[src/rtl/bert_pkg.sv]
// -----------------------------------------------------------------------------
// bert_pkg
// Shared definitions for the combined BERT datapath: pattern mode encodings,
// generator seeds, error-total saturation limit and a popcount helper.
// -----------------------------------------------------------------------------
package bert_pkg;

  // Pattern modes carried on ctrl_sig; codes 5..7 behave as MODE_HOLD.
  typedef enum logic [2:0] {
    MODE_HOLD  = 3'd0,
    MODE_CONST = 3'd1,
    MODE_INC   = 3'd2,
    MODE_PRBS8 = 3'd3,
    MODE_ALT   = 3'd4
  } mode_e;

  localparam logic [7:0] PRBS_SEED     = 8'hFF;
  localparam logic [7:0] ALT_SEED      = 8'h55;
  localparam logic [7:0] ERR_SAT_LIMIT = 8'd255;

  // Number of set bits in an 8-bit error mask.
  function automatic logic [3:0] popcount8(input logic [7:0] v);
    logic [3:0] n;
    n = 4'd0;
    for (int i = 0; i < 8; i++) begin
      n = n + {3'd0, v[i]};
    end
    return n;
  endfunction

endpackage

[src/rtl/bert_pattern_gen.sv]
// -----------------------------------------------------------------------------
// bert_pattern_gen
// Internal test-word generator. Holds a registered copy of the mode, an 8-bit
// incrementing counter, a PRBS-8 LFSR (x^8+x^6+x^5+x^4+1) and a 0x55/0xAA
// alternator. State advances only on i_tick; a mode change or i_reload
// restores all seeds on the next clock.
//
// Ports:
//   clock      in   system clock, rising edge
//   i_reload   in   synchronous reload of all generator state (used for reset)
//   i_tick     in   advance strobe from the rate divider
//   i_mode     in   [2:0] requested pattern mode
//   i_val      in   [2:0] source of the constant pattern
//   o_pattern  out  [7:0] current generator word
// -----------------------------------------------------------------------------
module bert_pattern_gen
  import bert_pkg::*;
(
  input  logic       clock,
  input  logic       i_reload,
  input  logic       i_tick,
  input  logic [2:0] i_mode,
  input  logic [2:0] i_val,
  output logic [7:0] o_pattern
);

  logic [2:0] r_mode;
  logic [7:0] r_cnt;
  logic [7:0] r_lfsr;
  logic [7:0] r_alt;

  logic       w_mode_change;
  logic       w_feedback;

  assign w_mode_change = (i_mode != r_mode);
  // Fibonacci taps for x^8+x^6+x^5+x^4+1 on a left-shifting register.
  assign w_feedback    = r_lfsr[7] ^ r_lfsr[5] ^ r_lfsr[4] ^ r_lfsr[3];

  // NOTE: sequential state uses non-blocking assignments so every register
  // samples pre-edge values, independent of statement order.
  always_ff @(posedge clock) begin
    // Mode copy tracks the input every clock; on reload it takes the current
    // input so a reset does not look like a mode change afterwards.
    r_mode <= i_mode;
    if (i_reload || w_mode_change) begin
      r_cnt  <= 8'd0;
      r_lfsr <= PRBS_SEED;
      r_alt  <= ALT_SEED;
    end else if (i_tick) begin
      r_cnt  <= r_cnt + 8'd1;
      r_lfsr <= {r_lfsr[6:0], w_feedback};
      r_alt  <= ~r_alt;
    end
  end

  // NOTE: combinational outputs get a default first so no path infers a latch.
  always_comb begin
    o_pattern = 8'h00;
    case (r_mode)
      MODE_CONST: o_pattern = {i_val, i_val, i_val[1:0]};
      MODE_INC:   o_pattern = r_cnt;
      MODE_PRBS8: o_pattern = r_lfsr;
      MODE_ALT:   o_pattern = r_alt;
      default:    o_pattern = 8'h00;
    endcase
  end

endmodule

[src/rtl/combined_bert.sv]
// -----------------------------------------------------------------------------
// combined_bert
// Single-clock bit-error-ratio tester. A rate divider produces a one-clock
// tick every wanted_cl_val clocks; on each tick the transmit word (internal
// generator or normal_input) passes through a deterministic error injector,
// is compared against itself, and the error mask, a saturating error-bit
// total and a compared-word count are updated.
//
// Ports:
//   clock          in   system clock, rising edge
//   reset          in   synchronous active-high reset
//   sel            in   1 = internal generator, 0 = normal_input
//   ctrl_sig       in   [2:0] pattern mode
//   val            in   [2:0] injection period control (0 = off), const pattern
//   wanted_cl_val  in   [24:0] clocks per word (0 treated as 1)
//   taps           in   signed [2:0] injected bit position, negative = off
//   normal_input   in   [7:0] external test word
//   error          out  [7:0] error mask of the latest compared word
//   total_error    out  [7:0] saturating errored-bit total
//   count          out  [31:0] compared-word count, wraps
// -----------------------------------------------------------------------------
module combined_bert
  import bert_pkg::*;
(
  input  logic              clock,
  input  logic              reset,
  input  logic              sel,
  input  logic [2:0]        ctrl_sig,
  input  logic [2:0]        val,
  input  logic [24:0]       wanted_cl_val,
  input  logic signed [2:0] taps,
  input  logic [7:0]        normal_input,
  output logic [7:0]        error,
  output logic [7:0]        total_error,
  output logic [31:0]       count
);

  logic [24:0] r_div;
  logic [2:0]  r_idx;
  logic [7:0]  r_error;
  logic [7:0]  r_total;
  logic [31:0] r_count;

  logic [24:0] w_last;
  logic        w_tick;
  logic [7:0]  w_pattern;
  logic [7:0]  w_tx;
  logic        w_inject;
  logic [7:0]  w_mask;
  logic [7:0]  w_rx;
  logic [7:0]  w_err;
  logic [8:0]  w_sum;

  // ---------------------------------------------------------------- divider
  assign w_last = (wanted_cl_val == 25'd0) ? 25'd0 : wanted_cl_val - 25'd1;
  assign w_tick = (r_div == w_last);

  // A count already past a newly lowered terminal restarts without a tick.
  always_ff @(posedge clock) begin
    if (reset) begin
      r_div <= 25'd0;
    end else if (r_div >= w_last) begin
      r_div <= 25'd0;
    end else begin
      r_div <= r_div + 25'd1;
    end
  end

  // -------------------------------------------------------------- generator
  bert_pattern_gen u_pattern_gen (
    .clock     (clock),
    .i_reload  (reset),
    .i_tick    (w_tick),
    .i_mode    (ctrl_sig),
    .i_val     (val),
    .o_pattern (w_pattern)
  );

  assign w_tx = sel ? w_pattern : normal_input;

  // --------------------------------------------------------------- injector
  // Word index runs 0..val, so an injection lands on every (val+1)-th word.
  always_ff @(posedge clock) begin
    if (reset) begin
      r_idx <= 3'd0;
    end else if (w_tick) begin
      r_idx <= (r_idx >= val) ? 3'd0 : r_idx + 3'd1;
    end
  end

  assign w_inject = (val != 3'd0) && (r_idx == val) && !taps[2];
  assign w_mask   = w_inject ? (8'd1 << taps[1:0]) : 8'd0;
  assign w_rx     = w_tx ^ w_mask;

  // ---------------------------------------------------------------- checker
  assign w_err = w_rx ^ w_tx;
  assign w_sum = {1'b0, r_total} + {5'd0, popcount8(w_err)};

  always_ff @(posedge clock) begin
    if (reset) begin
      r_error <= 8'd0;
      r_total <= 8'd0;
      r_count <= 32'd0;
    end else if (w_tick) begin
      r_error <= w_err;
      r_total <= (w_sum > {1'b0, ERR_SAT_LIMIT}) ? ERR_SAT_LIMIT : w_sum[7:0];
      r_count <= r_count + 32'd1;
    end
  end

  assign error       = r_error;
  assign total_error = r_total;
  assign count       = r_count;

endmodule

[config.mk]
export PLATFORM = ihp-sg13g2
export DESIGN_NAME = combined_bert
export DESIGN_NICKNAME = d
export VERILOG_FILES = /design/src/rtl/bert_pkg.sv /design/src/rtl/bert_pattern_gen.sv /design/src/rtl/combined_bert.sv
export SDC_FILE = /design/constraint.sdc
export NUM_CORES = 1
export LEC_CHECK = 0
export BUFFER_PORTS_ARGS = -buffer_cell sg13g2_buf_2
export CELL_PAD_IN_SITES_DETAIL_PLACEMENT = 1
export CELL_PAD_IN_SITES_GLOBAL_PLACEMENT = 1
export CORE_MARGIN = 24
export CORE_UTILIZATION = 35
export CTS_BUF_LIST = sg13g2_buf_16
export CTS_CLUSTER_SIZE = 8
export DETAILED_ROUTE_END_ITERATION = 6
export GPL_TIMING_DRIVEN = 0
export PLACE_DENSITY_LB_ADDON = 0.1
export SLEW_MARGIN = 5
export SYNTH_ARGS = -nofsm -noshare
export SYNTH_HDL_FRONTEND = slang
export SYNTH_SLANG_ARGS = --single-unit
[constraint.sdc]
create_clock -name clock -period 2.57 [get_ports clock]
set_clock_uncertainty 0.2 [all_clocks]
set_input_delay 0.257 -clock clock [delete_from_list [all_inputs] [get_ports clock]]
set_output_delay 0.257 -clock clock [all_outputs]
set_load 0.005 [all_outputs]
==> impl_metrics.py <==
metrics = {
    "timing": {
        "drv_fanout": 1,
        "worst_slew_pin_slew_ns": 0.330,
        "fin_crit_sh": 1.03,
        "hold_slack_ns": 0.0506,
        "period_needed_ns": 2.64,
        "maxSlewViolCount": 0,
        "max_freq_mhz": 379,
        "hold_viol": 0,
        "slew_headroom": 0.868,
        "setup_viol": 23,
        "rsz0062_at_grt": "yes",
        "setup_ws_ns": -0.0656,
    },
    "critical_path": {
        "worstSetupPathType": "input pin to flop",
        "critPathArrivalTime_ns": 2.53,
        "worstPathMaxFanout": 8,
        "start_kind": "input pin",
        "end_kind": "flop",
        "critical_path_required_ns": 2.46,
    },
    "clock_tree": {
        "cts.sinks": 72,
        "cts_hold_buf": 0,
        "path_clk_slew_ns": 0.02,
        "htree_num_levels": 4,
        "clock-root-buffer": "buf_16",
        "cts_tree": "built",
        "clockBufferDepth": 2,
        "insertion_delay_ns": 0.22,
        "cts_made_buffers": 17,
    },
    "drt": {
        "firstDrtPassIters": 4,
        "route.antenna.remaining_nets": 0,
        "drc_errors": 0,
        "drt_iter0_markers": 337,
        "wirelength_mm": 32.3,
        "num_vias": 6899,
        "via_per_inst": 5.93,
        "wl_per_cell_um": 27.7,
    },
    "synth": {
        "yosysTopAreaCell": "dfrbpq_1",
        "syn_area_um2": 11200,
        "synthDistinctLibCells": 33,
        "syn_inst": 867,
        "ys_ff_latch": 72,
        "synth_area_per_cell_um2": 12.9,
        "ys_warn_count": 1,
        "synthDominantCellAreaShare": 0.315,
        "synthFlopType": "dfrbpq_1",
        "synth_seq_area_share": 0.315,
        "yosys-top-cells-count": "a21oi_1, o21ai_1, dfrbpq_1, buf_1, nand3_1",
        "synth.most_common_cell": "a21oi_1",
        "synthTopCellsByArea": "dfrbpq_1, a21oi_1, o21ai_1, nand3_1, buf_1",
    },
    "final_layout": {
        "nets": 1202,
        "drive_above_1_share": 0.183,
        "syn_to_final_growth_pct": 36.0,
        "diodes": 0,
        "num-fill-cells": 2259,
        "final_util": 0.490,
    },
    "outcome": {
        "status": "finished with violations",
        "failed_checks": "fanout limit, setup timing",
    },
    "grt": {
        "grt_max_degree": 17,
        "grt_overflow": 0,
        "grt_pass1_vias": 7187,
        "antenna_found_initial": 0,
        "grt_pass1_wl_mm": 48.1,
        "track_usage": 0.0805,
    },
    "floorplanning": {
        "die_w_um": 227,
        "die_height_um": 227,
        "num_tap_cells": 0,
        "dieArea_um2": 51500,
        "pin_count": 93,
        "core_um2": 31000,
        "start_util": 0.361,
        "rows": 46,
    },
    "place": {
        "io_buffers": 57,
        "hpwl_mm": 23.7,
        "globalplace.congestion": 0.510,
    },
    "run": {
        "drv_cap": 0,
    },
    "min_path": {
        "hold_path_class": "input pin to flop",
    },
    "power_and_ir_drop": {
        "ir_drop_v": 0.0115,
        "p_leak_nw": 965,
        "cellPowerDensity_nw_per_um2": 206,
    },
}
## worst paths after layout
path	cells after the start	end	slack, ns	start
setup / recovery	20	count[15]$_SDFFE_PP0P_	-0.07	wanted_cl_val[1]
hold / removal	3	error[1]$_SDFFE_PP0P_	0.05	taps[0]
setup reg to reg	12	count[20]$_SDFFE_PP0P_	0.06	count[3]$_SDFFE_PP0P_
hold reg to reg	2	r_idx[2]$_SDFFE_PP0P_	0.09	r_idx[2]$_SDFFE_PP0P_
## logic make-up (layout without fill, tap and decap cells)
| kind of cell | after synthesis | count (layout) | synth area share |
|---|---|---|---|
| multiplexers | 13 | 13 | 0.0211 |
| AND/OR/NAND/NOR | 389 | 389 | 0.340 |
| XOR/XNOR | 37 | 37 | 0.0480 |
| buffers and inverters | 155 | 377 | 0.100 |
| AO/OA/AOI/OAI | 199 | 199 | 0.174 |
| flip-flops | 72 | 72 | 0.315 |
| other | 2 | 76 | 0.00130 |
## flip-flops by register name (all words and copies together) (netlist names)
register     flops
r_div           25
count           32
r_idx            3
error            4
total_error      8
## layer usage
layer / track usage / part of all wire / vias to the layer above / wire (um)
Metal1: - / - / 3626 / -
Metal2: 0.184 / 0.51 / 3148 / 16500
Metal3: 0.140 / 0.46 / 123 / 14900
Metal4: 0.00238 / 0.024 / 2 / 771
Metal5: 0 / 0.000093 / - / 3
## power by group
group,switching [mW],internal [mW]
Clock,0.438,0.963
Combinational,0.122,0.0808
Sequential,0.00286,1.52
## critical path, stage by stage
cell,delay [ns]
buf_16,0.06
or4_1,0.23
buf_8,0.09
buf_16,0.07
nor4_2,0.20
buf_2,0.15
nand2_2,0.06
buf_2,0.09
buf_8,0.08
o21ai_1,0.04
o21ai_1,0.10
a221oi_1,0.15
buf_2,0.13
nand4_1,0.16
buf_2,0.16
buf_1,0.11
buf_8,0.10
buf_8,0.09
o21ai_1,0.11
a21oi_2,0.07
## through the flow
step	power, mW	std cells	area (um^2)	setup TNS [ns]	setup WS, ns
after CTS	3.13	1114	14000	0	0.00294
after detailed placement	1.71	1039	12600	-61.25	-0.990
after global routing	3.23	1163	15200	-4.24	-0.148
final	3.13	1163	15200	-0.932	-0.0656
after global placement	1.70	998	12300	-36.24	-0.628
after floorplan	1.66	941	11700	0	0.0883
## cell usage in the layout (no fill, tap or decap), types with 16 or more instances in the layout
master	count
inv_1	61
o21ai_1	73
xnor2_1	32
a21oi_2	16
buf_4	17
buf_16	26
buf_8	30
nor2_1	53
nand3_1	62
or3_1	22
dfrbpq_1	72
buf_1	153
buf_2	90
a21oi_1	69
nand2_1	54
tiehi	72
nand4_1	42
nor3_1	19
## area by class of cell
| type | instances | area [um^2] | share of cell area |
|---|---|---|---|
| Multi-Input combinational cell | 638 | 6760 | 0.444 |
| Sequential cell | 72 | 3530 | 0.232 |
| Timing Repair Buffer | 201 | 2210 | 0.145 |
| Buffer | 98 | 1080 | 0.0710 |
| Clock buffer | 17 | 771 | 0.0506 |
| Tie cell | 76 | 552 | 0.0362 |
| Inverter | 53 | 288 | 0.0189 |
| Clock inverter | 8 | 43.5 | 0.00286 |
## what timing repair did
item                                    CTS  global route
setup buffers                            52            54
pin swaps                                32            74
endpoints found under the setup margin   72            70
resized for setup                        59           104
gates cloned                              0             0
Note: power is estimated with default switching activity, not from simulation.
